The PDK used here is IHP SG13G2 with a modified .lib file: the timing, capacitance and power values were changed, while the .lef, .gds and wire RC files are unchanged. All results below are for the modified .lib, and differ from what the original PDK gives.

[config.mk]
export PLATFORM = ihp-sg13g2
export DESIGN_NAME = instr_encoder_flat
export DESIGN_NICKNAME = d
export VERILOG_FILES = /design/src/rtl/instr_encoder_if.sv /design/src/rtl/instr_encoder.sv /design/src/flat_wrapper.sv
export SDC_FILE = /design/constraint.sdc
export NUM_CORES = 1
export LEC_CHECK = 0
export BUFFER_PORTS_ARGS = -buffer_cell sg13g2_buf_1
export CORE_MARGIN = 20
export CORE_UTILIZATION = 52
export CTS_CLUSTER_DIAMETER = 40
export CTS_CLUSTER_SIZE = 4
export DETAILED_ROUTE_END_ITERATION = 7
export GPL_ROUTABILITY_DRIVEN = 0
export GPL_TIMING_DRIVEN = 0
export LIB_FILES = /design/modified/sg13g2_stdcell_typ_1p20V_25C.lib
export MAX_ROUTING_LAYER = Metal4
export PLACE_DENSITY = 0.75
export SYNTH_ARGS = -nofsm -noshare
export SYNTH_HDL_FRONTEND = slang
export SYNTH_SLANG_ARGS = --single-unit
[constraint.sdc]
create_clock -name clk -period 0.8 [get_ports clk]
set_input_delay 0 -clock clk [delete_from_list [all_inputs] [get_ports clk]]
set_output_delay 0 -clock clk [all_outputs]
set_load 0.05 [all_outputs]
[src/rtl/instr_encoder_if.sv]
`default_nettype none
// +----------------------------------------------------------------------+
// | Module   : instr_encoder_if                                          |
// | Purpose  : Field-bundle input, encoded-word output stream and error  |
// |            status for the RV32I instruction encoder.                 |
// | Revision : 1.0 - initial release                                     |
// +----------------------------------------------------------------------+
interface instr_encoder_if #(
    parameter int ADDR_W = 12
);
    // Decoded-field input bundle
    logic              in_valid;
    logic              in_ready;
    logic [2:0]        fmt;
    logic [4:0]        rd;
    logic [4:0]        rs1;
    logic [4:0]        rs2;
    logic [2:0]        funct3;
    logic [31:0]       imm;

    // Address counter control
    logic              load_addr;
    logic [ADDR_W-1:0] base_addr;

    // Encoded-word output stream
    logic              out_valid;
    logic              out_ready;
    logic [31:0]       out_instr;
    logic [ADDR_W-1:0] out_addr;

    // Error reporting
    logic              err_sticky;
    logic [7:0]        err_count;
    logic              clear_err;

    // Producer / consumer side (test or boot sequencer)
    modport master (
        output in_valid, fmt, rd, rs1, rs2, funct3, imm,
        output load_addr, base_addr, out_ready, clear_err,
        input  in_ready, out_valid, out_instr, out_addr, err_sticky, err_count
    );

    // Encoder side
    modport slave (
        input  in_valid, fmt, rd, rs1, rs2, funct3, imm,
        input  load_addr, base_addr, out_ready, clear_err,
        output in_ready, out_valid, out_instr, out_addr, err_sticky, err_count
    );
endinterface
`default_nettype wire

[src/rtl/instr_encoder.sv]
`default_nettype none
// +----------------------------------------------------------------------+
// | Module   : instr_encoder                                             |
// | Purpose  : Range-checks a signed immediate and scatters it with the  |
// |            register/funct3 fields into an RV32I word; legal words    |
// |            are queued with an auto-incrementing byte address.        |
// | Revision : 1.0 - initial release                                     |
// +----------------------------------------------------------------------+
module instr_encoder #(
    parameter int ADDR_W = 12,
    parameter int DEPTH  = 2
) (
    input  wire logic      clk,
    input  wire logic      rst,
    instr_encoder_if.slave bus
);
    localparam int PTR_W = $clog2(DEPTH);

    localparam logic [PTR_W:0]    c_FULL    = (PTR_W+1)'(DEPTH);
    localparam logic [PTR_W:0]    c_CNT_ONE = (PTR_W+1)'(1);
    localparam logic [PTR_W-1:0]  c_PTR_ONE = PTR_W'(1);
    localparam logic [ADDR_W-1:0] c_STEP    = ADDR_W'(4);

    localparam logic [2:0] c_FMT_I    = 3'd0;
    localparam logic [2:0] c_FMT_S    = 3'd1;
    localparam logic [2:0] c_FMT_SB   = 3'd2;
    localparam logic [2:0] c_FMT_UJ   = 3'd3;
    localparam logic [2:0] c_FMT_JALR = 3'd4;
    localparam logic [2:0] c_FMT_U    = 3'd5;

    localparam logic [6:0] c_OP_I    = 7'b0010011;
    localparam logic [6:0] c_OP_S    = 7'b0100011;
    localparam logic [6:0] c_OP_SB   = 7'b1100011;
    localparam logic [6:0] c_OP_UJ   = 7'b1101111;
    localparam logic [6:0] c_OP_JALR = 7'b1100111;
    localparam logic [6:0] c_OP_U    = 7'b0110111;

    logic [31:0]       r_mem_instr [DEPTH];
    logic [ADDR_W-1:0] r_mem_addr  [DEPTH];
    logic [PTR_W-1:0]  r_wptr;
    logic [PTR_W-1:0]  r_rptr;
    logic [PTR_W:0]    r_count;
    logic [ADDR_W-1:0] r_addr;
    logic              r_err_sticky;
    logic [7:0]        r_err_count;

    logic signed [31:0] w_imm;
    logic               w_fits12;
    logic               w_fits13;
    logic               w_fits21;
    logic               w_even;
    logic [31:0]        w_word;
    logic               w_legal;
    logic               w_full;
    logic               w_accept;
    logic               w_push;
    logic               w_pop;

    assign w_imm    = bus.imm;
    assign w_fits12 = (w_imm >= -32'sd2048)    && (w_imm <= 32'sd2047);
    assign w_fits13 = (w_imm >= -32'sd4096)    && (w_imm <= 32'sd4094);
    assign w_fits21 = (w_imm >= -32'sd1048576) && (w_imm <= 32'sd1048574);
    assign w_even   = ~bus.imm[0];

    // Scatter the immediate into the format's bit positions and decide legality
    always_comb begin
        w_word  = 32'd0;
        w_legal = 1'b0;
        case (bus.fmt)
            c_FMT_I: begin
                w_word  = {bus.imm[11:0], bus.rs1, bus.funct3, bus.rd, c_OP_I};
                w_legal = w_fits12;
            end
            c_FMT_JALR: begin
                // JALR has only one defined funct3 encoding
                w_word  = {bus.imm[11:0], bus.rs1, 3'b000, bus.rd, c_OP_JALR};
                w_legal = w_fits12;
            end
            c_FMT_S: begin
                w_word  = {bus.imm[11:5], bus.rs2, bus.rs1, bus.funct3,
                           bus.imm[4:0], c_OP_S};
                w_legal = w_fits12;
            end
            c_FMT_SB: begin
                w_word  = {bus.imm[12], bus.imm[10:5], bus.rs2, bus.rs1, bus.funct3,
                           bus.imm[4:1], bus.imm[11], c_OP_SB};
                w_legal = w_fits13 && w_even;
            end
            c_FMT_UJ: begin
                w_word  = {bus.imm[20], bus.imm[10:1], bus.imm[11], bus.imm[19:12],
                           bus.rd, c_OP_UJ};
                w_legal = w_fits21 && w_even;
            end
            c_FMT_U: begin
                w_word  = {bus.imm[31:12], bus.rd, c_OP_U};
                w_legal = (bus.imm[11:0] == 12'd0);
            end
            default: begin
                w_word  = 32'd0;
                w_legal = 1'b0;
            end
        endcase
    end

    assign w_full       = (r_count == c_FULL);
    assign bus.in_ready = !w_full && !bus.load_addr && !rst;
    assign w_accept     = bus.in_valid && bus.in_ready;
    assign w_push       = w_accept && w_legal;
    assign w_pop        = bus.out_valid && bus.out_ready;

    assign bus.out_valid  = (r_count != '0);
    assign bus.out_instr  = r_mem_instr[r_rptr];
    assign bus.out_addr   = r_mem_addr[r_rptr];
    assign bus.err_sticky = r_err_sticky;
    assign bus.err_count  = r_err_count;

    // Output FIFO: storage, pointers and occupancy; entries are cleared on reset
    // so the head reads zero until the first push
    always_ff @(posedge clk) begin
        if (rst) begin
            for (int i = 0; i < DEPTH; i++) begin
                r_mem_instr[i] <= 32'd0;
                r_mem_addr[i]  <= '0;
            end
            r_wptr  <= '0;
            r_rptr  <= '0;
            r_count <= '0;
        end else begin
            if (w_push) begin
                r_mem_instr[r_wptr] <= w_word;
                r_mem_addr[r_wptr]  <= r_addr;
                r_wptr              <= r_wptr + c_PTR_ONE;
            end
            if (w_pop) begin
                r_rptr <= r_rptr + c_PTR_ONE;
            end
            case ({w_push, w_pop})
                2'b10:   r_count <= r_count + c_CNT_ONE;
                2'b01:   r_count <= r_count - c_CNT_ONE;
                default: r_count <= r_count;
            endcase
        end
    end

    // Byte address counter: load wins, otherwise advance one word per push
    always_ff @(posedge clk) begin
        if (rst) begin
            r_addr <= '0;
        end else if (bus.load_addr) begin
            r_addr <= bus.base_addr;
        end else if (w_push) begin
            r_addr <= r_addr + c_STEP;
        end
    end

    // Error flag and saturating reject counter; a clear in the same cycle wins
    always_ff @(posedge clk) begin
        if (rst) begin
            r_err_sticky <= 1'b0;
            r_err_count  <= 8'd0;
        end else if (bus.clear_err) begin
            r_err_sticky <= 1'b0;
            r_err_count  <= 8'd0;
        end else if (w_accept && !w_legal) begin
            r_err_sticky <= 1'b1;
            if (r_err_count != 8'hFF) begin
                r_err_count <= r_err_count + 8'd1;
            end
        end
    end
endmodule
`default_nettype wire
[src/flat_wrapper.sv]
// flat-port wrapper written by rule: the top's interface ports become plain ports
module instr_encoder_flat 
#(
    parameter int ADDR_W = 12,
    parameter int DEPTH  = 2
)
  (clk, rst, bus_in_valid, bus_fmt, bus_rd, bus_rs1, bus_rs2, bus_funct3, bus_imm, bus_load_addr, bus_base_addr, bus_out_ready, bus_clear_err, bus_in_ready, bus_out_valid, bus_out_instr, bus_out_addr, bus_err_sticky, bus_err_count);
  instr_encoder_if #(.ADDR_W(ADDR_W)) bus_i ();
  input  wire logic clk;
  input  wire logic rst;
  input wire logic [$bits(bus_i.in_valid)-1:0] bus_in_valid;
  input wire logic [$bits(bus_i.fmt)-1:0] bus_fmt;
  input wire logic [$bits(bus_i.rd)-1:0] bus_rd;
  input wire logic [$bits(bus_i.rs1)-1:0] bus_rs1;
  input wire logic [$bits(bus_i.rs2)-1:0] bus_rs2;
  input wire logic [$bits(bus_i.funct3)-1:0] bus_funct3;
  input wire logic [$bits(bus_i.imm)-1:0] bus_imm;
  input wire logic [$bits(bus_i.load_addr)-1:0] bus_load_addr;
  input wire logic [$bits(bus_i.base_addr)-1:0] bus_base_addr;
  input wire logic [$bits(bus_i.out_ready)-1:0] bus_out_ready;
  input wire logic [$bits(bus_i.clear_err)-1:0] bus_clear_err;
  output wire logic [$bits(bus_i.in_ready)-1:0] bus_in_ready;
  output wire logic [$bits(bus_i.out_valid)-1:0] bus_out_valid;
  output wire logic [$bits(bus_i.out_instr)-1:0] bus_out_instr;
  output wire logic [$bits(bus_i.out_addr)-1:0] bus_out_addr;
  output wire logic [$bits(bus_i.err_sticky)-1:0] bus_err_sticky;
  output wire logic [$bits(bus_i.err_count)-1:0] bus_err_count;
  assign bus_i.in_valid = bus_in_valid;
  assign bus_i.fmt = bus_fmt;
  assign bus_i.rd = bus_rd;
  assign bus_i.rs1 = bus_rs1;
  assign bus_i.rs2 = bus_rs2;
  assign bus_i.funct3 = bus_funct3;
  assign bus_i.imm = bus_imm;
  assign bus_i.load_addr = bus_load_addr;
  assign bus_i.base_addr = bus_base_addr;
  assign bus_i.out_ready = bus_out_ready;
  assign bus_i.clear_err = bus_clear_err;
  assign bus_in_ready = bus_i.in_ready;
  assign bus_out_valid = bus_i.out_valid;
  assign bus_out_instr = bus_i.out_instr;
  assign bus_out_addr = bus_i.out_addr;
  assign bus_err_sticky = bus_i.err_sticky;
  assign bus_err_count = bus_i.err_count;
  instr_encoder #(.ADDR_W(ADDR_W), .DEPTH(DEPTH)) u_core (.clk(clk), .rst(rst), .bus(bus_i));
endmodule
[ihp-sg13g2_excerpts/config.mk]
# Some lines of ihp-sg13g2/config.mk
# A value set with ?= is a default, which the design's own settings replace.
export DONT_USE_CELLS += \
sg13g2_lgcp_1 \
sg13g2_sighold \
sg13g2_slgcp_1 \
sg13g2_dfrbp_2
export MIN_ROUTING_LAYER    ?= Metal2
export MAX_ROUTING_LAYER    ?= Metal5
[ihp-sg13g2_excerpts/tech.lef]
# Some lines of ihp-sg13g2/lef/sg13g2_tech.lef
LAYER Metal1
  TYPE ROUTING ;
  DIRECTION HORIZONTAL ;
  PITCH 0.42 ;
  WIDTH 0.16 ;
END Metal1
LAYER Metal2
  TYPE ROUTING ;
  DIRECTION VERTICAL ;
  PITCH 0.48 ;
  WIDTH 0.20 ;
END Metal2
LAYER Metal3
  TYPE ROUTING ;
  DIRECTION HORIZONTAL ;
  PITCH 0.42 ;
  WIDTH 0.20 ;
END Metal3
LAYER Metal4
  TYPE ROUTING ;
  DIRECTION VERTICAL ;
  PITCH 0.48 ;
  WIDTH 0.20 ;
END Metal4
LAYER Metal5
  TYPE ROUTING ;
  DIRECTION HORIZONTAL ;
  PITCH 0.42 ;
  WIDTH 0.20 ;
END Metal5
# Some lines of ihp-sg13g2/lef/sg13g2_stdcell.lef
SITE CoreSite
  CLASS CORE ;
  SIZE 0.48 BY 3.78 ;
END CoreSite
[ihp-sg13g2_excerpts/setRC.tcl]
# Some lines of ihp-sg13g2/setRC.tcl
# Resistance in kohm and capacitance in pF, per um of wire. Final timing uses extracted values instead.
set_layer_rc -layer Metal2 -resistance 2.53519E-03 -capacitance 1.69121E-04
set_layer_rc -layer Metal3 -resistance 1.54329E-03 -capacitance 1.82832E-04
set_layer_rc -layer Metal4 -resistance 6.31424E-04 -capacitance 1.66454E-04
set_layer_rc -layer Metal5 -resistance 6.84051E-04 -capacitance 8.57431E-05
set_wire_rc -signal -resistance 2.07259E-03 -capacitance 1.73072E-04
set_wire_rc -clock -resistance 2.48603E-03 -capacitance 1.44812E-04
[ihp-sg13g2_excerpts/modified/cells.lib]
/* modified .lib (not the original values) */
/* Excerpt of the modified library that the flow read. It holds, for a selection of cell families,
   the type with the most total area after synthesis of the first run. It also covers part of the
   worst setup path after layout of the first run. Some of that path's arcs have their delay table,
   with only the index points near the path's slews and loads. Of an arc's conditions, only those
   that set its delay on the path are kept. The other tables are samples, cut to their first index
   points. Other cells, attributes and tables are omitted. */
/* /design/modified/sg13g2_stdcell_typ_1p20V_25C.lib (modified) */
library (sg13g2_stdcell_typ_1p20V_25C) {
  delay_model : table_lookup;
  capacitive_load_unit (1,pf);
  leakage_power_unit : "1pW";
  time_unit : "1ns";
  voltage_unit : "1V";
  nom_voltage : 1.2;
  power_lut_template (POWER_7x7ds1) {
    variable_1 : input_transition_time;
    variable_2 : total_output_net_capacitance;
  }
  lu_table_template (TIMING_DELAY_7x7ds1) {
    variable_1 : input_net_transition;
    variable_2 : total_output_net_capacitance;
  }
  power_lut_template (passive_POWER_7x1ds1) {
    variable_1 : input_transition_time;
  }
  cell (sg13g2_a21oi_1) {
    area : 9.072;
    cell_leakage_power : 64.1071;
    pin (Y) {
      direction : "output";
      function : "!((A1*A2)+B1)";
      max_capacitance : 0.3;
      timing () {
        related_pin : "A1";
        timing_sense : negative_unate;
        timing_type : combinational;
        cell_rise (TIMING_DELAY_7x7ds1) {
          index_1 ("0.0186, 0.0966");
          index_2 ("0.001, 0.0234");
          values ( \
            "0.0304916, 0.116157", \
            "0.0472211, 0.137255" \
          );
        }
      }
    }
    pin (A1) {
      direction : "input";
      capacitance : 0.0029235;
      rise_capacitance : 0.00289634;
      fall_capacitance : 0.00295066;
    }
    pin (A2) {
      direction : "input";
      capacitance : 0.00295801;
      rise_capacitance : 0.00300295;
      fall_capacitance : 0.00291307;
    }
    pin (B1) {
      direction : "input";
      capacitance : 0.00279194;
      rise_capacitance : 0.00286034;
      fall_capacitance : 0.00272356;
    }
  }
  cell (sg13g2_and2_1) {
    area : 9.072;
    cell_leakage_power : 105.96;
    pin (X) {
      direction : "output";
      function : "(A*B)";
      max_capacitance : 0.3;
      timing () {
        related_pin : "A";
        timing_sense : positive_unate;
        timing_type : combinational;
        cell_rise (TIMING_DELAY_7x7ds1) {
          index_1 ("0.0186, 0.0966, 0.174");
          index_2 ("0.001, 0.0234");
          values ( \
            "0.0437563, 0.0891541", \
            "0.0650016, 0.111042", \
            "0.0789433, 0.125529" \
          );
        }
      }
    }
    pin (A) {
      direction : "input";
      capacitance : 0.00272054;
      rise_capacitance : 0.00272248;
      fall_capacitance : 0.00271859;
    }
    pin (B) {
      direction : "input";
      capacitance : 0.00271365;
      rise_capacitance : 0.00277077;
      fall_capacitance : 0.00265653;
    }
  }
  cell (sg13g2_buf_16) {
    area : 45.36;
    cell_leakage_power : 1246.85;
    pin (X) {
      direction : "output";
      function : "A";
      max_capacitance : 4.8;
      timing () {
        related_pin : "A";
        timing_sense : positive_unate;
        timing_type : combinational;
        cell_fall (TIMING_DELAY_7x7ds1) {
          index_1 ("0.0186, 0.0966");
          index_2 ("0.001, 0.3744");
          values ( \
            "0.0378737, 0.077736", \
            "0.0600942, 0.100733" \
          );
        }
      }
    }
    pin (A) {
      direction : "input";
      capacitance : 0.0136399;
      rise_capacitance : 0.0138686;
      fall_capacitance : 0.0134112;
    }
  }
  cell (sg13g2_dfrbpq_1) {
    area : 48.9888;
    cell_leakage_power : 377.782;
    pin (Q) {
      direction : "output";
      function : "IQ";
      max_capacitance : 0.3;
    }
    pin (CLK) {
      direction : "input";
      capacitance : 0.00290816;
      rise_capacitance : 0.00311782;
      fall_capacitance : 0.00266357;
      internal_power () {
        rise_power (passive_POWER_7x1ds1) {
          index_1 ("0.0186, 0.0966, 0.174");
          values ( \
            "0.010384, 0.0100209, 0.0100457" \
          );
        }
      }
    }
    pin (D) {
      direction : "input";
      capacitance : 0.0014906;
      rise_capacitance : 0.00148001;
      fall_capacitance : 0.00150121;
    }
    pin (RESET_B) {
      direction : "input";
      capacitance : 0.00534099;
      rise_capacitance : 0.00535142;
      fall_capacitance : 0.0053323;
    }
    ff (IQ,IQN) {
      clear : "RESET_B'";
      clocked_on : "CLK";
      next_state : "D";
    }
  }
  cell (sg13g2_dfrbpq_2) {
    area : 50.8032;
    pin (Q) {
      direction : "output";
      function : "IQ";
      max_capacitance : 0.6;
      timing () {
        related_pin : "CLK";
        timing_sense : non_unate;
        timing_type : rising_edge;
        cell_fall (TIMING_DELAY_7x7ds1) {
          index_1 ("0.0186, 0.0966");
          index_2 ("0.001, 0.0468, 0.078");
          values ( \
            "0.118425, 0.16271, 0.187602", \
            "0.145105, 0.189339, 0.214257" \
          );
        }
      }
    }
    pin (CLK) {
      direction : "input";
      capacitance : 0.00291801;
      rise_capacitance : 0.00312802;
      fall_capacitance : 0.002673;
    }
    pin (D) {
      direction : "input";
      capacitance : 0.00149444;
      rise_capacitance : 0.001484;
      fall_capacitance : 0.0015049;
    }
    pin (RESET_B) {
      direction : "input";
      capacitance : 0.00538726;
      rise_capacitance : 0.00539813;
      fall_capacitance : 0.00537819;
    }
    ff (IQ,IQN) {
      clear : "RESET_B'";
      clocked_on : "CLK";
      next_state : "D";
    }
  }
  cell (sg13g2_inv_1) {
    area : 5.4432;
    cell_leakage_power : 64.2633;
    pin (Y) {
      direction : "output";
      function : "!(A)";
      max_capacitance : 0.3;
      timing () {
        related_pin : "A";
        timing_sense : negative_unate;
        timing_type : combinational;
        cell_rise (TIMING_DELAY_7x7ds1) {
          index_1 ("0.0186, 0.0966");
          index_2 ("0.001, 0.0234");
          values ( \
            "0.0125445, 0.0517871", \
            "0.0242984, 0.0777012" \
          );
        }
      }
    }
    pin (A) {
      direction : "input";
      capacitance : 0.0025807;
      rise_capacitance : 0.00262728;
      fall_capacitance : 0.00253414;
    }
  }
  cell (sg13g2_mux2_1) {
    area : 18.144;
    cell_leakage_power : 199.535;
    pin (X) {
      direction : "output";
      function : "(!S*A0)+(S*A1)";
      max_capacitance : 0.3;
      timing () {
        related_pin : "S";
        timing_sense : negative_unate;
        timing_type : combinational;
        when : "(A0 * !A1)";
        cell_rise (TIMING_DELAY_7x7ds1) {
          index_1 ("0.0186, 0.0966, 0.174");
          index_2 ("0.001, 0.0234");
          values ( \
            "0.104006, 0.166324", \
            "0.133977, 0.196388", \
            "0.152616, 0.215004" \
          );
        }
      }
      internal_power () {
        related_pin : "S";
        rise_power (POWER_7x7ds1) {
          index_1 ("0.0186, 0.0966, 0.174");
          index_2 ("0.001, 0.0234, 0.039");
          values ( \
            "0.010166, 0.0105923, 0.0106231", \
            "0.0100637, 0.0104683, 0.0105337", \
            "0.0100287, 0.0103541, 0.0104231" \
          );
        }
      }
    }
    pin (A0) {
      direction : "input";
      capacitance : 0.00250249;
      rise_capacitance : 0.00254071;
      fall_capacitance : 0.00246427;
    }
    pin (A1) {
      direction : "input";
      capacitance : 0.00259615;
      rise_capacitance : 0.00263421;
      fall_capacitance : 0.00255809;
    }
    pin (S) {
      direction : "input";
      capacitance : 0.00454528;
      rise_capacitance : 0.00458693;
      fall_capacitance : 0.00450363;
    }
  }
  cell (sg13g2_nand3b_1) {
    area : 12.7008;
    pin (Y) {
      direction : "output";
      function : "!(!A_N*B*C)";
      max_capacitance : 0.3;
      timing () {
        related_pin : "B";
        timing_sense : negative_unate;
        timing_type : combinational;
        cell_fall (TIMING_DELAY_7x7ds1) {
          index_1 ("0.0186, 0.0966");
          index_2 ("0.001, 0.0234");
          values ( \
            "0.032052, 0.109679", \
            "0.0461859, 0.128785" \
          );
        }
      }
    }
    pin (A_N) {
      direction : "input";
      capacitance : 0.00177805;
      rise_capacitance : 0.00180202;
      fall_capacitance : 0.00175407;
    }
    pin (B) {
      direction : "input";
      capacitance : 0.00237847;
      rise_capacitance : 0.00246303;
      fall_capacitance : 0.0022939;
    }
    pin (C) {
      direction : "input";
      capacitance : 0.00239187;
      rise_capacitance : 0.00248892;
      fall_capacitance : 0.00229482;
    }
  }
  cell (sg13g2_nand4_1) {
    area : 10.8864;
    cell_leakage_power : 77.836;
    pin (Y) {
      direction : "output";
      function : "!(A*B*C*D)";
      max_capacitance : 0.3;
    }
    pin (A) {
      direction : "input";
      capacitance : 0.00229682;
      rise_capacitance : 0.00232198;
      fall_capacitance : 0.00227166;
    }
    pin (B) {
      direction : "input";
      capacitance : 0.00240827;
      rise_capacitance : 0.00248558;
      fall_capacitance : 0.00233095;
    }
    pin (C) {
      direction : "input";
      capacitance : 0.00242326;
      rise_capacitance : 0.00251074;
      fall_capacitance : 0.00233578;
    }
    pin (D) {
      direction : "input";
      capacitance : 0.00239947;
      rise_capacitance : 0.00249702;
      fall_capacitance : 0.00230194;
    }
  }
  cell (sg13g2_nor2b_1) {
    area : 9.072;
    cell_leakage_power : 85.9703;
    pin (Y) {
      direction : "output";
      function : "!(A+!B_N)";
      max_capacitance : 0.3;
      internal_power () {
        related_pin : "B_N";
        rise_power (POWER_7x7ds1) {
          index_1 ("0.0186, 0.0966");
          index_2 ("0.001, 0.0234");
          values ( \
            "0.00654876, 0.0067998", \
            "0.00639922, 0.00672055" \
          );
        }
      }
    }
    pin (A) {
      direction : "input";
      capacitance : 0.00298195;
      rise_capacitance : 0.00305733;
      fall_capacitance : 0.00290657;
    }
    pin (B_N) {
      direction : "input";
      capacitance : 0.00231125;
      rise_capacitance : 0.00234205;
      fall_capacitance : 0.00228045;
    }
  }
  cell (sg13g2_nor3_2) {
    area : 16.3296;
    pin (Y) {
      direction : "output";
      function : "!(A+B+C)";
      max_capacitance : 0.6;
      timing () {
        related_pin : "C";
        timing_sense : negative_unate;
        timing_type : combinational;
        cell_rise (TIMING_DELAY_7x7ds1) {
          index_1 ("0.0186, 0.0966");
          index_2 ("0.001, 0.0468, 0.078");
          values ( \
            "0.0365753, 0.200286, 0.3087", \
            "0.0549266, 0.223443, 0.332423" \
          );
        }
      }
    }
    pin (A) {
      direction : "input";
      capacitance : 0.00587488;
      rise_capacitance : 0.00580779;
      fall_capacitance : 0.00594198;
    }
    pin (B) {
      direction : "input";
      capacitance : 0.00586684;
      rise_capacitance : 0.00586515;
      fall_capacitance : 0.00586851;
    }
    pin (C) {
      direction : "input";
      capacitance : 0.00568329;
      rise_capacitance : 0.00585801;
      fall_capacitance : 0.00550855;
    }
  }
  cell (sg13g2_o21ai_1) {
    area : 9.072;
    cell_leakage_power : 63.32;
    pin (Y) {
      direction : "output";
      function : "!((A1+A2)*B1)";
      max_capacitance : 0.3;
      timing () {
        related_pin : "A1";
        timing_sense : negative_unate;
        timing_type : combinational;
        cell_rise (TIMING_DELAY_7x7ds1) {
          index_1 ("0.0186, 0.0966");
          index_2 ("0.001, 0.0234");
          values ( \
            "0.0494627, 0.165484", \
            "0.0705577, 0.189464" \
          );
        }
      }
    }
    pin (A1) {
      direction : "input";
      capacitance : 0.00256238;
      rise_capacitance : 0.00263278;
      fall_capacitance : 0.00249198;
    }
    pin (A2) {
      direction : "input";
      capacitance : 0.00253886;
      rise_capacitance : 0.00268093;
      fall_capacitance : 0.00239678;
    }
    pin (B1) {
      direction : "input";
      capacitance : 0.00243932;
      rise_capacitance : 0.00250771;
      fall_capacitance : 0.00237093;
    }
  }
  cell (sg13g2_or4_1) {
    area : 14.5152;
    cell_leakage_power : 109.216;
    pin (X) {
      direction : "output";
      function : "(A+B+C+D)";
      max_capacitance : 0.3;
      timing () {
        related_pin : "A";
        timing_sense : positive_unate;
        timing_type : combinational;
        cell_rise (TIMING_DELAY_7x7ds1) {
          index_1 ("0.0186, 0.0966, 0.174");
          index_2 ("0.001, 0.0234");
          values ( \
            "0.037828, 0.076827", \
            "0.0619528, 0.100866", \
            "0.0786234, 0.118228" \
          );
        }
      }
    }
    pin (A) {
      direction : "input";
      capacitance : 0.00230319;
      rise_capacitance : 0.00231491;
      fall_capacitance : 0.00229147;
    }
    pin (B) {
      direction : "input";
      capacitance : 0.00222246;
      rise_capacitance : 0.0022537;
      fall_capacitance : 0.00219123;
    }
    pin (C) {
      direction : "input";
      capacitance : 0.00219331;
      rise_capacitance : 0.00223868;
      fall_capacitance : 0.00214794;
    }
    pin (D) {
      direction : "input";
      capacitance : 0.00212024;
      rise_capacitance : 0.00221305;
      fall_capacitance : 0.00202743;
    }
  }
  cell (sg13g2_tiehi) {
    area : 7.2576;
    cell_leakage_power : 27.2911;
    pin (L_HI) {
      direction : "output";
      function : "1";
    }
  }
  cell (sg13g2_xor2_1) {
    area : 14.5152;
    cell_leakage_power : 125.676;
    pin (X) {
      direction : "output";
      function : "(A^B)";
      max_capacitance : 0.3;
      timing () {
        related_pin : "A";
        timing_sense : non_unate;
        timing_type : combinational;
        cell_rise (TIMING_DELAY_7x7ds1) {
          index_1 ("0.0186, 0.0966");
          index_2 ("0.001, 0.0234, 0.039");
          values ( \
            "0.0340612, 0.110587, 0.162999", \
            "0.050657, 0.129785, 0.182368" \
          );
        }
      }
    }
    pin (A) {
      direction : "input";
      capacitance : 0.0042515;
      rise_capacitance : 0.0043021;
      fall_capacitance : 0.00420089;
    }
    pin (B) {
      direction : "input";
      capacitance : 0.00380035;
      rise_capacitance : 0.00386041;
      fall_capacitance : 0.00374029;
    }
  }
}
The following results are with the modified .lib, not the original.
Word-level counts from Yosys, hierarchy flattened. Memory sizes are Yosys's and may differ from the RTL's. A register that Yosys moved wholly into a read port is not among the register bits. Cells that the tools add are included.

Register bits: 25. Memory bits (writable): 88. Input port bits: 71. Memories kept: 2.

Add/sub/neg operators: 6. $lt $le $gt $ge: 6. Eq/ne operators: 9. Mux-type cells: 20. Bitwise logic cells: 1. Reductions and logical operators: 25.

Memory list: u_core.r_mem_instr (words 2, width 32, read ports 1, clocked after memory_dff 1, write ports 2, RTL line instr_encoder.sv:38) `logic [31:0] r_mem_instr [DEPTH];`; u_core.r_mem_addr (words 2, width 12, read ports 1, clocked after memory_dff 1, write ports 2, RTL line instr_encoder.sv:39) `logic [ADDR_W-1:0] r_mem_addr [DEPTH];`.

Operators with widths (number): $pmux 32 s6 (1); $mux 12 (3); $ge 32x12->1 const B (1); $ge 32x13->1 const B (1); $ge 32x21->1 const B (1); $le 32x12->1 const B (1); $le 32x13->1 const B (1); $le 32x21->1 const B (1); $mux 32 (1); $reduce_or 32->1 (1); $mux 1 (13); $add 12x3->12 const B (1); $logic_not 12->1 (1); $reduce_or 12->1 (1); $logic_and 1x1->1 (11); $add 8x1->8 const B (1); $ne 8x8->1 const B (1); $eq 3x2->1 const B (2); $eq 3x3->1 const B (2); $reduce_bool 2->1 (3); $eq 2x2->1 const B (2); $logic_not 1->1 (4); $pmux 1 s4 (1); $pmux 2 s2 (1); other kinds (10) (11).

Depth between registers and ports, before layout. Gate-level depths: netlist of the first run.

Depth after elaboration: 11. Mapped depth: 11. Gate-level depth less buffers: 6.

Worst setup path before layout of the first run. No wires, ideal clock.

Path kind: flip-flop to flip-flop. Start point: register u_core.r_count[1]. End point: memory u_core.r_mem_addr[0][10]. Setup time: 83 ps. Data arrival time: 1060 ps. Required time: 717 ps. Setup slack: -343 ps. Cell stages (with the launch flop): 9. Buffers on the path: 3. Period minus slack after synthesis: 1143 ps. Cell sequence: dfrbpq_1 > nor2b_1 > nor3_1 > and2_1 > buf_2 > nand3b_1 > buf_8 > buf_16 > mux2_1.

RTL lines: start, declared (RTL line instr_encoder.sv:42) `logic [PTR_W:0] r_count;`; start signal, assigned (RTL line instr_encoder.sv:138) `2'b10: r_count <= r_count + c_CNT_ONE;`; start signal, assigned (RTL line instr_encoder.sv:139) `2'b01: r_count <= r_count - c_CNT_ONE;`; start signal, assigned (RTL line instr_encoder.sv:140) `default: r_count <= r_count;`; end, declared (RTL line instr_encoder.sv:39).

Use of the excerpt's cells after synthesis of the first run.
Instances and area: dfrbpq_1 (number 112, area 5486.7 µm²); mux2_1 (number 131, area 2376.9 µm²); nor2b_1 (number 99, area 898.1 µm²); o21ai_1 (number 43, area 390.1 µm²); buf_16 (number 8, area 362.9 µm²); nand4_1 (number 27, area 293.9 µm²); a21oi_1 (number 30, area 272.2 µm²); inv_1 (number 26, area 141.5 µm²); nand3b_1 (number 9, area 114.3 µm²); and2_1 (number 9, area 81.6 µm²); or4_1 (number 4, area 58.1 µm²); xor2_1 (number 3, area 43.5 µm²); tiehi (number 1, area 7.3 µm²); types not in the excerpt (18) (number 216, area 2015.1 µm²); all cells (number 718, area 12542.3 µm²).

Slew, load and delay along the final worst setup path of the first run. Extracted parasitics: loads include the wires, and delays are computed at the effective capacitance, not at the whole load.

Path kind: flip-flop to flip-flop. Launch clock arrival: 0.1553 ns.

Arcs: dfrbpq_2 (pins CLK -> Q, transitions rise -> fall, wire delay to the input 0.0000 ns, slew at the input 0.0153 ns, output load 0.0058 pF, arc delay 0.1219 ns); nor2b_2 (pins B_N -> Y, transitions fall -> fall, wire delay to the input 0.0000 ns, slew at the input 0.0168 ns, output load 0.0105 pF, arc delay 0.0644 ns); nor3_2 (pins C -> Y, transitions fall -> rise, wire delay to the input 0.0001 ns, slew at the input 0.0261 ns, output load 0.0067 pF, arc delay 0.0586 ns); buf_2 (pins A -> X, transitions rise -> rise, wire delay to the input 0.0001 ns, slew at the input 0.0626 ns, output load 0.0146 pF, arc delay 0.0588 ns); and2_1 (pins A -> X, transitions rise -> rise, wire delay to the input 0.0003 ns, slew at the input 0.0248 ns, output load 0.0118 pF, arc delay 0.0672 ns); buf_8 (pins A -> X, transitions rise -> rise, wire delay to the input 0.0002 ns, slew at the input 0.0389 ns, output load 0.0196 pF, arc delay 0.0438 ns); nand3b_1 (pins B -> Y, transitions rise -> fall, wire delay to the input 0.0004 ns, slew at the input 0.0143 ns, output load 0.0071 pF, arc delay 0.0524 ns); buf_8 (pins A -> X, transitions fall -> fall, wire delay to the input 0.0000 ns, slew at the input 0.0476 ns, output load 0.0717 pF, arc delay 0.0599 ns); buf_16 (pins A -> X, transitions fall -> fall, wire delay to the input 0.0020 ns, slew at the input 0.0256 ns, output load 0.0237 pF, arc delay 0.0422 ns); buf_2 (pins A -> X, transitions fall -> fall, wire delay to the input 0.0001 ns, slew at the input 0.0124 ns, output load 0.0200 pF, arc delay 0.0499 ns); mux2_1 (pins S -> X, transitions fall -> rise, wire delay to the input 0.0005 ns, slew at the input 0.0254 ns, output load 0.0049 pF, arc delay 0.1173 ns).

Data arrival time: 0.8958 ns. Required time: 0.8652 ns. Setup slack: -0.0305 ns.

The following results are with the modified .lib, not the original.
==> Flow_metrics.wiki, run 1 <==
{| class="wikitable"
! Metric !! Value
|-
| Run status || finished with violations
|-
| Violated checks || max-fanout violations, negative setup slack
|-
| Number of nets still failing antenna checks after routing || 0
|-
| Actual transition at the worst max-transition pin || 0.223 ns
|-
| Syn Inst Count || 718
|-
| Instance area after placement || between 10000 and 15000 sq um
|-
| Ys Warns || 1
|-
| Req. time, crit path || 0.87 ns
|-
| Setup crit start kind || flop
|-
| 1st-pass router iterations || 4
|-
| Total CTS buffers || 17
|-
| Count of max-cap constraint violations || 0
|-
| Final-stage net count || 1135
|-
| Hold Path Origin || bus_load_addr
|-
| Number of filler instances in the final layout || approximately 1100
|-
| Area of the placeable core || roughly 23000 sq um
|-
| Finished Core Util || 0.713
|-
| Routed length on Metal4 || roughly 1.8 mm
|-
| Worst setup slack for register-to-register paths || -0.03 ns
|-
| Number of endpoints failing setup at the final stage || 80
|-
| Dpl ws || -0.272 ns
|-
| Root buffer selected by CTS || sg13g2_buf_8
|-
| Count of pins over their slew limit || 0
|-
| Number of H-tree levels || 4
|-
| First-pass GRT wire length || 42.8 mm
|-
| Largest buffer count on any clock path || 2
|-
| Ratio of routed vias to standard cells || 5.78
|-
| Flip-flop and latch count after synthesis || 112
|-
| Diodes inserted || 0
|-
| Highest fanout seen on the critical path || 5
|-
| Initial antenna violation count || 0
|-
| Arrival time worst endpoint || 0.90 ns
|-
| Area enclosed by the die boundary || roughly 38000 sq um
|-
| Worst R2R Start || u_core.r_count[1]$_SDFFE_PP0P_
|-
| Routed length on Metal2 || around 15 mm
|-
| Metal3 wirelength from detailed routing || 12.3 mm
|-
| Sequential area share after synthesis || 0.437
|-
| Min-Delay Path Depth || 4
|-
| Proportion of layout cells with a drive suffix above 1 || 0.118
|-
| Start point of the critical path || u_core.r_count[1]$_SDFFE_PP0P_
|-
| Final routed wire length divided by cell count || 26.6 um
|-
| Worst-case hold path end point || u_core.r_addr[5]$_SDFFE_PP0P_
|-
| Number of endpoints with negative hold slack in the final report || 0
|-
| Final Cycle Share || 1.04
|-
| Clock insertion delay at the later pin of the skew report || around 0.16 ns
|-
| Pwr/cell area || 808 nW/um^2
|-
| Normalized max-slew margin || 0.911
|-
| Maximum frequency from static timing analysis || 1.20 GHz
|-
| Drt total wl || roughly 29 mm
|-
| Setup repair after global routing missed its margin || yes
|-
| Lkg Pwr || 328 nW
|-
| TritonCTS clock tree || built
|-
| Synth Flop Type || sg13g2_dfrbpq_1
|-
| Starting density of the core || 0.535
|-
| Number of rows created at floorplan || 40
|-
| Tapcell count || 0
|-
| Final critical delay including setup and external delays || 0.830 ns
|-
| Via count of the first global-routing pass || 6351
|-
| Clock transition at the registers of the reported paths || 0.02 ns
|-
| Count of clock tree sinks || 112
|-
| Largest net degree at the start of global routing || 17
|-
| Capturing element type of the critical path || flop
|-
| Count of different cell masters after synthesis || 31
|-
| Total non-filler cell area in the finished layout || around 17000 sq um
|-
| Die span in x || 195 um
|-
| Starting DRC count in detailed routing || approximately 490
|-
| Residual DRC count || 0
|-
| Average size of a mapped cell || about 17 sq um
|-
| Post-synthesis instance area || about 13000 sq um
|-
| Startpoint-to-endpoint class of the critical path || flop to flop
|-
| Post-detail-place hpwl || approximately 22 mm
|-
| Path type of the worst min-delay path || input pin to flop
|-
| Remaining global-route overflow || 0
|-
| Max-fanout violation count || 1
|-
| Worst clock skew on the final layout || 0.00736 ns
|-
| Critical register-to-register path endpoint || u_core.r_mem_instr[0][14]$_SDFFCE_PN0P_
|-
| DIE HEIGHT || 195 um
|-
| Worst supply voltage drop on vdd || roughly 0.0091 V
|-
| Least setup slack across all paths after layout || -0.0305 ns
|-
| Gr usage total || 0.136
|-
| Area Overhead vs Synth || 33.2%
|-
| Boundary pin count || 126
|-
| Number of port buffers || 118
|-
| Number of vias in the routed layout || a little over 6000
|-
| Reg2reg path depth || 10
|}
-- worst max path at each step --
| stage | end | slack [ns] | depth (start not counted) |
|---|---|---|---|
| global route | u_core.r_mem_instr[1][22]$_SDFFCE_PN0P_ | -0.08 | 10 |
| finish | u_core.r_mem_instr[0][14]$_SDFFCE_PN0P_ | -0.03 | 10 |
| CTS | bus_out_instr[20] | -0.002 | 4 |
| floorplan | u_core.r_mem_addr[0][10]$_SDFFCE_PN0P_ | -0.12 | 8 |
| global placement | u_core.r_mem_instr[0][15]$_SDFFCE_PN0P_ | -0.13 | 10 |
| detailed placement | u_core.r_addr[8]$_SDFFE_PP0P_ | -0.27 | 11 |
-- kinds of logic after synthesis --
kind of cell,share of synthesized area
AO/OA/AOI/OAI,0.0854
XOR/XNOR,0.00347
flip-flops,0.437
AND/OR/NAND/NOR,0.203
other,0.000579
multiplexers,0.190
buffers and inverters,0.0807
-- cell usage in the layout (no fill, tap or decap), types with 15 or more instances in the layout --
| cell | n |
|---|---|
| sg13g2_a21oi_1 | 28 |
| sg13g2_a22oi_1 | 18 |
| sg13g2_buf_1 | 197 |
| sg13g2_buf_16 | 33 |
| sg13g2_buf_2 | 42 |
| sg13g2_buf_8 | 18 |
| sg13g2_dfrbpq_1 | 107 |
| sg13g2_inv_1 | 26 |
| sg13g2_mux2_1 | 131 |
| sg13g2_nand2_1 | 26 |
| sg13g2_nand3_1 | 15 |
| sg13g2_nand4_1 | 27 |
| sg13g2_nor2_1 | 28 |
| sg13g2_nor2b_1 | 98 |
| sg13g2_nor3_1 | 22 |
| sg13g2_o21ai_1 | 43 |
| sg13g2_tiehi | 112 |
-- layer usage --
layer   part of all wire  GRT usage  vias up
Metal5                 0          -        -
Metal4             0.062    0.00673        0
Metal3              0.43      0.156      244
Metal2              0.51      0.239     2767
Metal1                 -          -     3214
-- worst max-delay path: stages, from the launching register on --
cell             delay, ns
sg13g2_dfrbpq_2       0.12
sg13g2_nor2b_2        0.06
sg13g2_nor3_2         0.06
sg13g2_buf_2          0.06
sg13g2_and2_1         0.07
sg13g2_buf_8          0.04
sg13g2_nand3b_1       0.05
sg13g2_buf_8          0.06
sg13g2_buf_16         0.04
sg13g2_buf_2          0.05
sg13g2_mux2_1         0.12
-- report_power, final --
| group | internal (mW) | switching, mW |
|---|---|---|
| clock | 3.89 | 1.54 |
| combinational | 0.366 | 0.496 |
| sequential | 7.19 | 0.0206 |
-- cells in the mapped netlist, types with 2 or more instances --
master	instances	area [sq um]
sg13g2_a21o_1	10	127
sg13g2_a21oi_1	30	272
sg13g2_a221oi_1	6	87.1
sg13g2_a22oi_1	18	195
sg13g2_and2_1	9	81.6
sg13g2_and3_1	4	50.8
sg13g2_and4_1	4	58.1
sg13g2_buf_1	44	319
sg13g2_buf_16	8	363
sg13g2_buf_2	6	54.4
sg13g2_buf_4	6	87.1
sg13g2_buf_8	2	47.2
sg13g2_dfrbpq_1	112	5490
sg13g2_inv_1	26	142
sg13g2_mux2_1	131	2380
sg13g2_nand2_1	26	189
sg13g2_nand2b_1	8	72.6
sg13g2_nand3_1	15	136
sg13g2_nand3b_1	9	114
sg13g2_nand4_1	27	294
sg13g2_nor2_1	28	203
sg13g2_nor2b_1	99	898
sg13g2_nor3_1	25	227
sg13g2_nor4_1	10	109
sg13g2_o21ai_1	43	390
sg13g2_or2_1	2	18.1
sg13g2_or4_1	4	58.1
sg13g2_xor2_1	3	43.5
-- timing repair --
action | CTS | global route
endpoints found under the hold margin | 11 | 0
endpoints found under the setup margin | 111 | 141
pin swaps | 7 | 17
resized for setup | 54 | 64
hold buffers | 11 | 0
setup buffers | 17 | 27
cloned | 0 | 0
-- registers in the layout, indices dropped and copies added (netlist names), named ones only --
register,flops
u_core.bus.err_count,8
u_core.bus.err_sticky,1
u_core.r_addr,12
u_core.r_count,2
u_core.r_mem_addr,24
u_core.r_mem_instr,62
u_core.r_rptr,1
u_core.r_wptr,1
-- per-stage QoR --
stage | std cells | power (mW) | setup TNS (ns) | hold WS, ns
3_5_place_dp | 995 | 8.00 | -21.47 | 0.116
2_1_floorplan | 829 | 7.70 | -10.02 | 0.0665
5_1_grt | 1077 | 13.8 | -4.97 | 0.0335
3_3_place_gp | 947 | 7.94 | -11.13 | 0.114
6_report | 1077 | 13.5 | -1.13 | 0.0330
4_1_cts | 1054 | 13.5 | -0.00201 | 0.0237
-- cell type report --
| type | instances | area, sq um | share of cell area |
|---|---|---|---|
| multi-input combinational | 513 | 6150 | 0.368 |
| sequential | 112 | 5500 | 0.329 |
| timing repair buffer | 220 | 2320 | 0.139 |
| buffer | 62 | 924 | 0.0553 |
| clock buffer | 32 | 858 | 0.0514 |
| tie | 112 | 813 | 0.0487 |
| inverter | 26 | 142 | 0.00847 |
Note: power is estimated with default switching activity, not from simulation.
==> inputs of run 2 (changes only) <==
--- a/config.mk
+++ b/config.mk
@@ -6,8 +6,9 @@
 export NUM_CORES = 1
 export LEC_CHECK = 0
 export BUFFER_PORTS_ARGS = -buffer_cell sg13g2_buf_1
+export CORE_ASPECT_RATIO = 0.75
 export CORE_MARGIN = 20
-export CORE_UTILIZATION = 52
+export CORE_UTILIZATION = 40
 export CTS_CLUSTER_DIAMETER = 40
 export CTS_CLUSTER_SIZE = 4
 export DETAILED_ROUTE_END_ITERATION = 7
@@ -15,7 +16,7 @@
 export GPL_TIMING_DRIVEN = 0
 export LIB_FILES = /design/modified/sg13g2_stdcell_typ_1p20V_25C.lib
 export MAX_ROUTING_LAYER = Metal4
-export PLACE_DENSITY = 0.75
+export PLACE_DENSITY = 0.6
 export SYNTH_ARGS = -nofsm -noshare
 export SYNTH_HDL_FRONTEND = slang
 export SYNTH_SLANG_ARGS = --single-unit
The following results are with the modified .lib, not the original.
==> Flow_metrics.wiki, run 2 (synthesized netlist as in run 1, its figures left out) <==
{| class="wikitable"
! Metric !! Value
|-
| Cell Count, Final, Fillers Out || 1068
|-
| Start point of the critical path || u_core.r_count[1]$_SDFFE_PP0P_
|-
| Number of port buffers || 118
|-
| Area of the placeable core || 30100 sq um
|-
| Proportion of layout cells with a drive suffix above 1 || 0.119
|-
| Sequential cell fraction of total power || 0.532
|-
| Final routed wire length divided by cell count || 28.1 um
|-
| Clock insertion delay at the later pin of the skew report || 0.16 ns
|-
| Count of max-cap constraint violations || 0
|-
| Worst R2R Start || u_core.r_count[1]$_SDFFE_PP0P_
|-
| Setup_tns || 0 ns
|-
| Proportion of total power due to net switching || 0.156
|-
| Largest reg by FF count || u_core.r_mem_instr
|-
| Top library cells by usage in the layout, fill and taps aside || sg13g2_buf_1 (183), sg13g2_mux2_1 (131), sg13g2_tiehi (112)
|-
| Highest routed layer || Metal4
|-
| Number of H-tree levels || 4
|-
| Die span in x || 244 um
|-
| Registers with the most flip-flops || u_core.r_mem_instr x62, u_core.r_mem_addr x24, u_core.r_addr x12
|-
| Maximum frequency from static timing analysis || 1.27 GHz
|-
| Area Overhead vs Synth || 33.0%
|-
| Path type of the worst min-delay path || input pin to flop
|-
| Root buffer selected by CTS || sg13g2_buf_8
|-
| Initial antenna violation count || 0
|-
| Routed length on Metal2 || 15.2 mm
|-
| Diodes inserted || 0
|-
| Pwr/cell area || 812 nW/um^2
|-
| Starting DRC count in detailed routing || 389
|-
| Largest buffer count on any clock path || 2
|-
| Number of nets still failing antenna checks after routing || 0
|-
| Total non-filler cell area in the finished layout || 16700 sq um
|-
| Gr usage total || 0.118
|-
| Worst clock skew on the final layout || 0.00610 ns
|-
| Boundary pin count || around 130
|-
| Starting density of the core || 0.417
|-
| Capturing element type of the critical path || flop
|-
| Tapcell count || 0
|-
| Number of endpoints with negative hold slack in the final report || 0
|-
| Final-stage net count || 1126
|-
| CP max-delay cell || sg13g2_dfrbpq_2
|-
| Instance area after placement || 14600 sq um
|-
| Routed length on Metal4 || 642 um
|-
| Clock share of power || 0.404
|-
| First-pass GRT wire length || between 40 and 50 mm
|-
| Setup crit start kind || flop
|-
| Hold Path Origin || bus_load_addr
|-
| Setup repair after global routing missed its margin || yes
|-
| Clock transition at the registers of the reported paths || 0.02 ns
|-
| Metal3 wirelength from detailed routing || ~14 mm
|-
| Run status || finished with violations
|-
| Remaining global-route overflow || 0
|-
| Residual DRC count || 0
|-
| Largest net degree at the start of global routing || 17
|-
| Worst supply voltage drop on vdd || 0.0177 V
|-
| Highest fanout seen on the critical path || 7
|-
| Area enclosed by the die boundary || about 47000 sq um
|-
| Via count of the first global-routing pass || between 6000 and 7000
|-
| Dpl ws || -0.310 ns
|-
| TritonCTS clock tree || built
|-
| Final Cycle Share || 0.983
|-
| Number of endpoints failing setup at the final stage || 0
|-
| Total CTS buffers || 17
|-
| Normalized max-slew margin || 0.908
|-
| Part of the total power dissipated in combinational logic || 0.063
|-
| Number of filler instances in the final layout || 1695
|-
| Flip-flop count of the largest register, all copies and words added || between 60 and 70
|-
| Lkg Pwr || 517 nW
|-
| Most common library cell in the layout ignoring fill and taps || sg13g2_buf_1
|-
| 1st-pass router iterations || 4
|-
| Ratio of routed vias to standard cells || 5.67
|-
| Actual transition at the worst max-transition pin || 0.231 ns
|-
| Number of vias in the routed layout || 6058
|-
| Post-detail-place hpwl || 23.5 mm
|-
| P_sw || 2.11 mW
|-
| Req. time, crit path || 0.86 ns
|-
| List of cells traversed by the critical path || nor2b_2, nor3_2, and2_1, buf_8, nand3b_1, buf_8, buf_16, buf_16, mux2_1
|-
| Overall power consumption || 13.6 mW
|-
| Violated checks || max-fanout violations
|-
| Count of pins over their slew limit || 0
|-
| Max-fanout violation count || 1
|-
| Cell-internal power || 11.4 mW
|-
| Critical path's largest stage delay || 0.13 ns
|-
| Final critical delay including setup and external delays || 0.787 ns
|-
| Drt total wl || 30.0 mm
|-
| Number of rows created at floorplan || 39
|-
| Arrival time worst endpoint || 0.85 ns
|-
| Least setup slack across all paths after layout || ~0.013 ns
|-
| Count of clock tree sinks || 112
|-
| DIE HEIGHT || between 150 and 200 um
|-
| Cells after DPL || 994
|-
| Startpoint-to-endpoint class of the critical path || flop to flop
|}
-- run 2: changes by cell type in the layout (fill, tap and decap cells not counted), moves of 3 or more --
cell and delta:
sg13g2_buf_1 -14, sg13g2_buf_8 -6, sg13g2_buf_2 +5, sg13g2_buf_16 +4, sg13g2_nor4_1 +3, sg13g2_nor4_2 -3
-- run 2: power by group through the flow --
stage               combinational, mW  clock (mW)  sequential (mW)
floorplan                       0.467           0             7.24
global placement                0.728           0             7.24
detailed placement              0.778           0             7.24
CTS                             0.833        5.54             7.20
global route                    0.955        5.76             7.21
finish                          0.860        5.48             7.21
-- run 2: timing repair --
action | in CTS | in global routing
setup buffers | 24 | 10
gates resized for setup | 77 | 44
endpoints found under the setup margin | 113 | 135
hold buffers | 12 | 0
endpoints found under the hold margin | 12 | 0
pin swaps | 7 | 14
-- run 2: metal layers --
layer   track usage  vias up
Metal1            -     3193
Metal2        0.200     2726
Metal5            -        -
Metal3        0.147      139
Metal4            0        0
-- run 2: final timing paths --
path,end,slack (ns),cells past startpoint
worst max-delay path,u_core.r_mem_instr[0][28]$_SDFFCE_PN0P_,0.01,9
worst min-delay path,u_core.r_addr[5]$_SDFFE_PP0P_,0.05,4
worst max register to register,u_core.r_mem_instr[0][28]$_SDFFCE_PN0P_,0.01,9
worst min register to register,u_core.r_mem_instr[1][0]$_SDFFCE_PN0P_,0.19,2
-- run 2: critical path, delay by kind of cell, from the launching register on --
family	cells	cell delay (ns)
multiplexers	1	0.11
buffers and inverters	4	0.18
flip-flops	1	0.13
AND/OR/NAND/NOR	4	0.26
-- run 2: area by class of cell --
cell class / instances / area [sq um] / share of cell area
plain buffers: 61 / 925 / 0.0555
clock buffers: 32 / 858 / 0.0514
inverters: 26 / 142 / 0.00848
multi-input cells: 513 / 6120 / 0.367
flip-flops and latches: 112 / 5500 / 0.329
tie cells: 112 / 813 / 0.0487
repair buffers: 212 / 2330 / 0.140
-- run 2: stage by stage --
step	hold slack, ns	util
floorplan	0.0665	-
global placement	0.115	0.476
detailed placement	0.115	0.487
CTS	0.0339	0.542
global route	0.0307	0.555
finish	0.0452	0.555
==> inputs of run 3 (changes only) <==
--- a/config.mk
+++ b/config.mk
@@ -9,11 +9,13 @@
 export CORE_ASPECT_RATIO = 0.75
 export CORE_MARGIN = 20
 export CORE_UTILIZATION = 40
+export CTS_BUF_LIST = sg13g2_buf_2 sg13g2_buf_4 sg13g2_buf_8
 export CTS_CLUSTER_DIAMETER = 40
 export CTS_CLUSTER_SIZE = 4
 export DETAILED_ROUTE_END_ITERATION = 7
 export GPL_ROUTABILITY_DRIVEN = 0
 export GPL_TIMING_DRIVEN = 0
+export HOLD_SLACK_MARGIN = 0.03
 export LIB_FILES = /design/modified/sg13g2_stdcell_typ_1p20V_25C.lib
 export MAX_ROUTING_LAYER = Metal4
 export PLACE_DENSITY = 0.6
The following results are with the modified .lib, not the original.
==> Flow_metrics.wiki, run 3 (synthesized netlist as in run 1, its figures left out) <==
{| class="wikitable"
! Metric !! Value
|-
| Req. time, crit path || 0.84 ns
|-
| Cell Count, Final, Fillers Out || 1069
|-
| Gr usage total || 0.119
|-
| Sum of buffers and inverters on the critical path || 4
|-
| Proportion of layout cells with a drive suffix above 1 || 0.122
|-
| Number of H-tree levels || 4
|-
| Maximum frequency from static timing analysis || 1.28 GHz
|-
| Post-detail-place hpwl || 23.5 mm
|-
| Boundary pin count || 126
|-
| Diodes inserted || 0
|-
| Setup crit start kind || flop
|-
| Starting density of the core || 0.417
|-
| First-pass GRT wire length || 45.6 mm
|-
| TritonCTS clock tree || built
|-
| Largest buffer count on any clock path || 2
|-
| Number of nets still failing antenna checks after routing || 0
|-
| Dpl ws || -0.310 ns
|-
| Violated checks || max-fanout violations
|-
| Area Overhead vs Synth || 30.8%
|-
| Remaining global-route overflow || 0
|-
| Ratio of routed vias to standard cells || 5.67
|-
| Number of port buffers || 118
|-
| Area of the placeable core || ~30000 sq um
|-
| Largest reg by FF count || u_core.r_mem_instr
|-
| CP Depth || 9
|-
| Lkg Pwr || 517 nW
|-
| Most common library cell in the layout ignoring fill and taps || sg13g2_buf_1
|-
| Die span in x || 244 um
|-
| Flip-flop count of the largest register, all copies and words added || 62
|-
| Arrival time worst endpoint || 0.82 ns
|-
| Path type of the worst min-delay path || input pin to flop
|-
| Startpoint-to-endpoint class of the critical path || flop to flop
|-
| Pwr/cell area || 719 nW/um^2
|-
| Count of max-cap constraint violations || 0
|-
| Count of pins over their slew limit || 0
|-
| Registers with the most flip-flops || u_core.r_mem_instr x62, u_core.r_mem_addr x24, u_core.r_addr x12
|-
| Run status || finished with violations
|-
| DIE HEIGHT || 193 um
|-
| Number of endpoints with negative hold slack in the final report || 0
|-
| Residual DRC count || 0
|-
| Highest fanout seen on the critical path || 8
|-
| Total CTS buffers || 17
|-
| Reg2reg path depth || 9
|-
| Start point of the critical path || u_core.r_count[1]$_SDFFE_PP0P_
|-
| Largest delay contributor family on the critical path || simple AND/OR/NAND/NOR gates
|-
| Setup repair after global routing missed its margin || yes
|-
| Critical path's largest stage delay || between 0.1 and 0.15 ns
|-
| Initial antenna violation count || 0
|-
| List of cells traversed by the critical path || nor2b_2, nor3_2, and2_1, buf_8, nand3b_1, buf_8, buf_16, buf_16, mux2_1
|-
| 1st-pass router iterations || 7
|-
| Drt total wl || 30.0 mm
|-
| Clock transition at the registers of the reported paths || 0.02 ns
|-
| Actual transition at the worst max-transition pin || roughly 0.23 ns
|-
| Max-fanout violation count || 1
|-
| Count of clock tree sinks || 112
|-
| Root buffer selected by CTS || sg13g2_buf_8
|-
| Via count of the first global-routing pass || 6475
|-
| Top library cells by usage in the layout, fill and taps aside || sg13g2_buf_1 (182), sg13g2_mux2_1 (131), sg13g2_tiehi (112)
|-
| Worst supply voltage drop on vdd || 0.0120 V
|-
| Number of rows created at floorplan || 39
|-
| Number of endpoints failing setup at the final stage || 0
|-
| Final-stage net count || roughly 1100
|-
| Number of vias in the routed layout || 6061
|-
| Min-Delay Path Depth || 4
|-
| Cells after DPL || 994
|-
| Least setup slack across all paths after layout || 0.0213 ns
|-
| Final critical delay including setup and external delays || approximately 0.8 ns
|-
| Finished Core Util || 0.545
|-
| Worst R2R Start || u_core.r_count[1]$_SDFFE_PP0P_
|-
| Clock insertion delay at the later pin of the skew report || 0.13 ns
|-
| Largest net degree at the start of global routing || 17
|-
| Final routed wire length divided by cell count || 28.0 um
|-
| Worst clock skew on the final layout || between 0.004 and 0.005 ns
|-
| Final Cycle Share || 0.973
|-
| Hold Path Origin || bus_load_addr
|-
| Starting DRC count in detailed routing || 383
|-
| CP max-delay cell || sg13g2_dfrbpq_2
|-
| Tapcell count || 0
|-
| Capturing element type of the critical path || flop
|-
| Area enclosed by the die boundary || 47300 sq um
|-
| Normalized max-slew margin || 0.908
|}
[run 3: cell type report]
| type | count | area [sq um] |
|---|---|---|
| inverter | 26 | 142 |
| tie | 112 | 813 |
| buffer | 62 | 945 |
| multi-input combinational | 513 | 6120 |
| clock buffer | 32 | 537 |
| fill | 1710 | 13700 |
| timing repair buffer | 212 | 2350 |
| sequential | 112 | 5500 |
[run 3: metal layers]
metal,up-vias,wire length (um),GRT usage
Metal1,3191,-,-
Metal2,2727,14900,0.200
Metal3,143,14200,0.147
Metal4,0,845,0.000749
Metal5,-,0,-
[run 3: where the power goes]
group	internal [mW]	total (mW)	switching, mW
combinational	0.359	0.856	0.497
sequential	7.18	7.20	0.0210
clock	2.35	3.74	1.39
total	9.89	11.8	1.91
[run 3: worst paths after layout]
path                                                                end  slack, ns
worst max register to register  u_core.r_mem_instr[0][22]$_SDFFCE_PN0P_       0.02
worst min-delay path                      u_core.r_addr[5]$_SDFFE_PP0P_       0.07
worst min register to register   u_core.r_mem_instr[1][0]$_SDFFCE_PN0P_       0.20
worst max-delay path            u_core.r_mem_instr[0][22]$_SDFFCE_PN0P_       0.02
[run 3: what timing repair did]
action | in CTS | in global routing
hold buffers | 12 | 0
pin swaps | 8 | 13
hold endpoints to repair | 12 | 0
resized for setup | 63 | 47
setup buffers | 22 | 13
setup endpoints to repair | 120 | 130
[run 3: metrics by stage]
step	TNS, ns	power, mW	hold WS [ns]	area [sq um]
after floorplan	-10.02	7.70	0.0665	13400
after global placement	-13.00	7.97	0.115	14300
after detailed placement	-24.55	8.02	0.115	14600
after CTS	-0.0394	11.8	0.0649	15900
after global routing	-1.67	12.2	0.0718	16400
final	0	11.8	0.0715	16400
[run 3: worst register-to-register path: stages (launching register included)]
cell	delay, ns
sg13g2_dfrbpq_2	0.13
sg13g2_nor2b_2	0.07
sg13g2_nor3_2	0.07
sg13g2_and2_1	0.07
sg13g2_buf_8	0.04
sg13g2_nand3b_1	0.05
sg13g2_buf_8	0.06
sg13g2_buf_16	0.05
sg13g2_buf_16	0.04
sg13g2_mux2_1	0.12
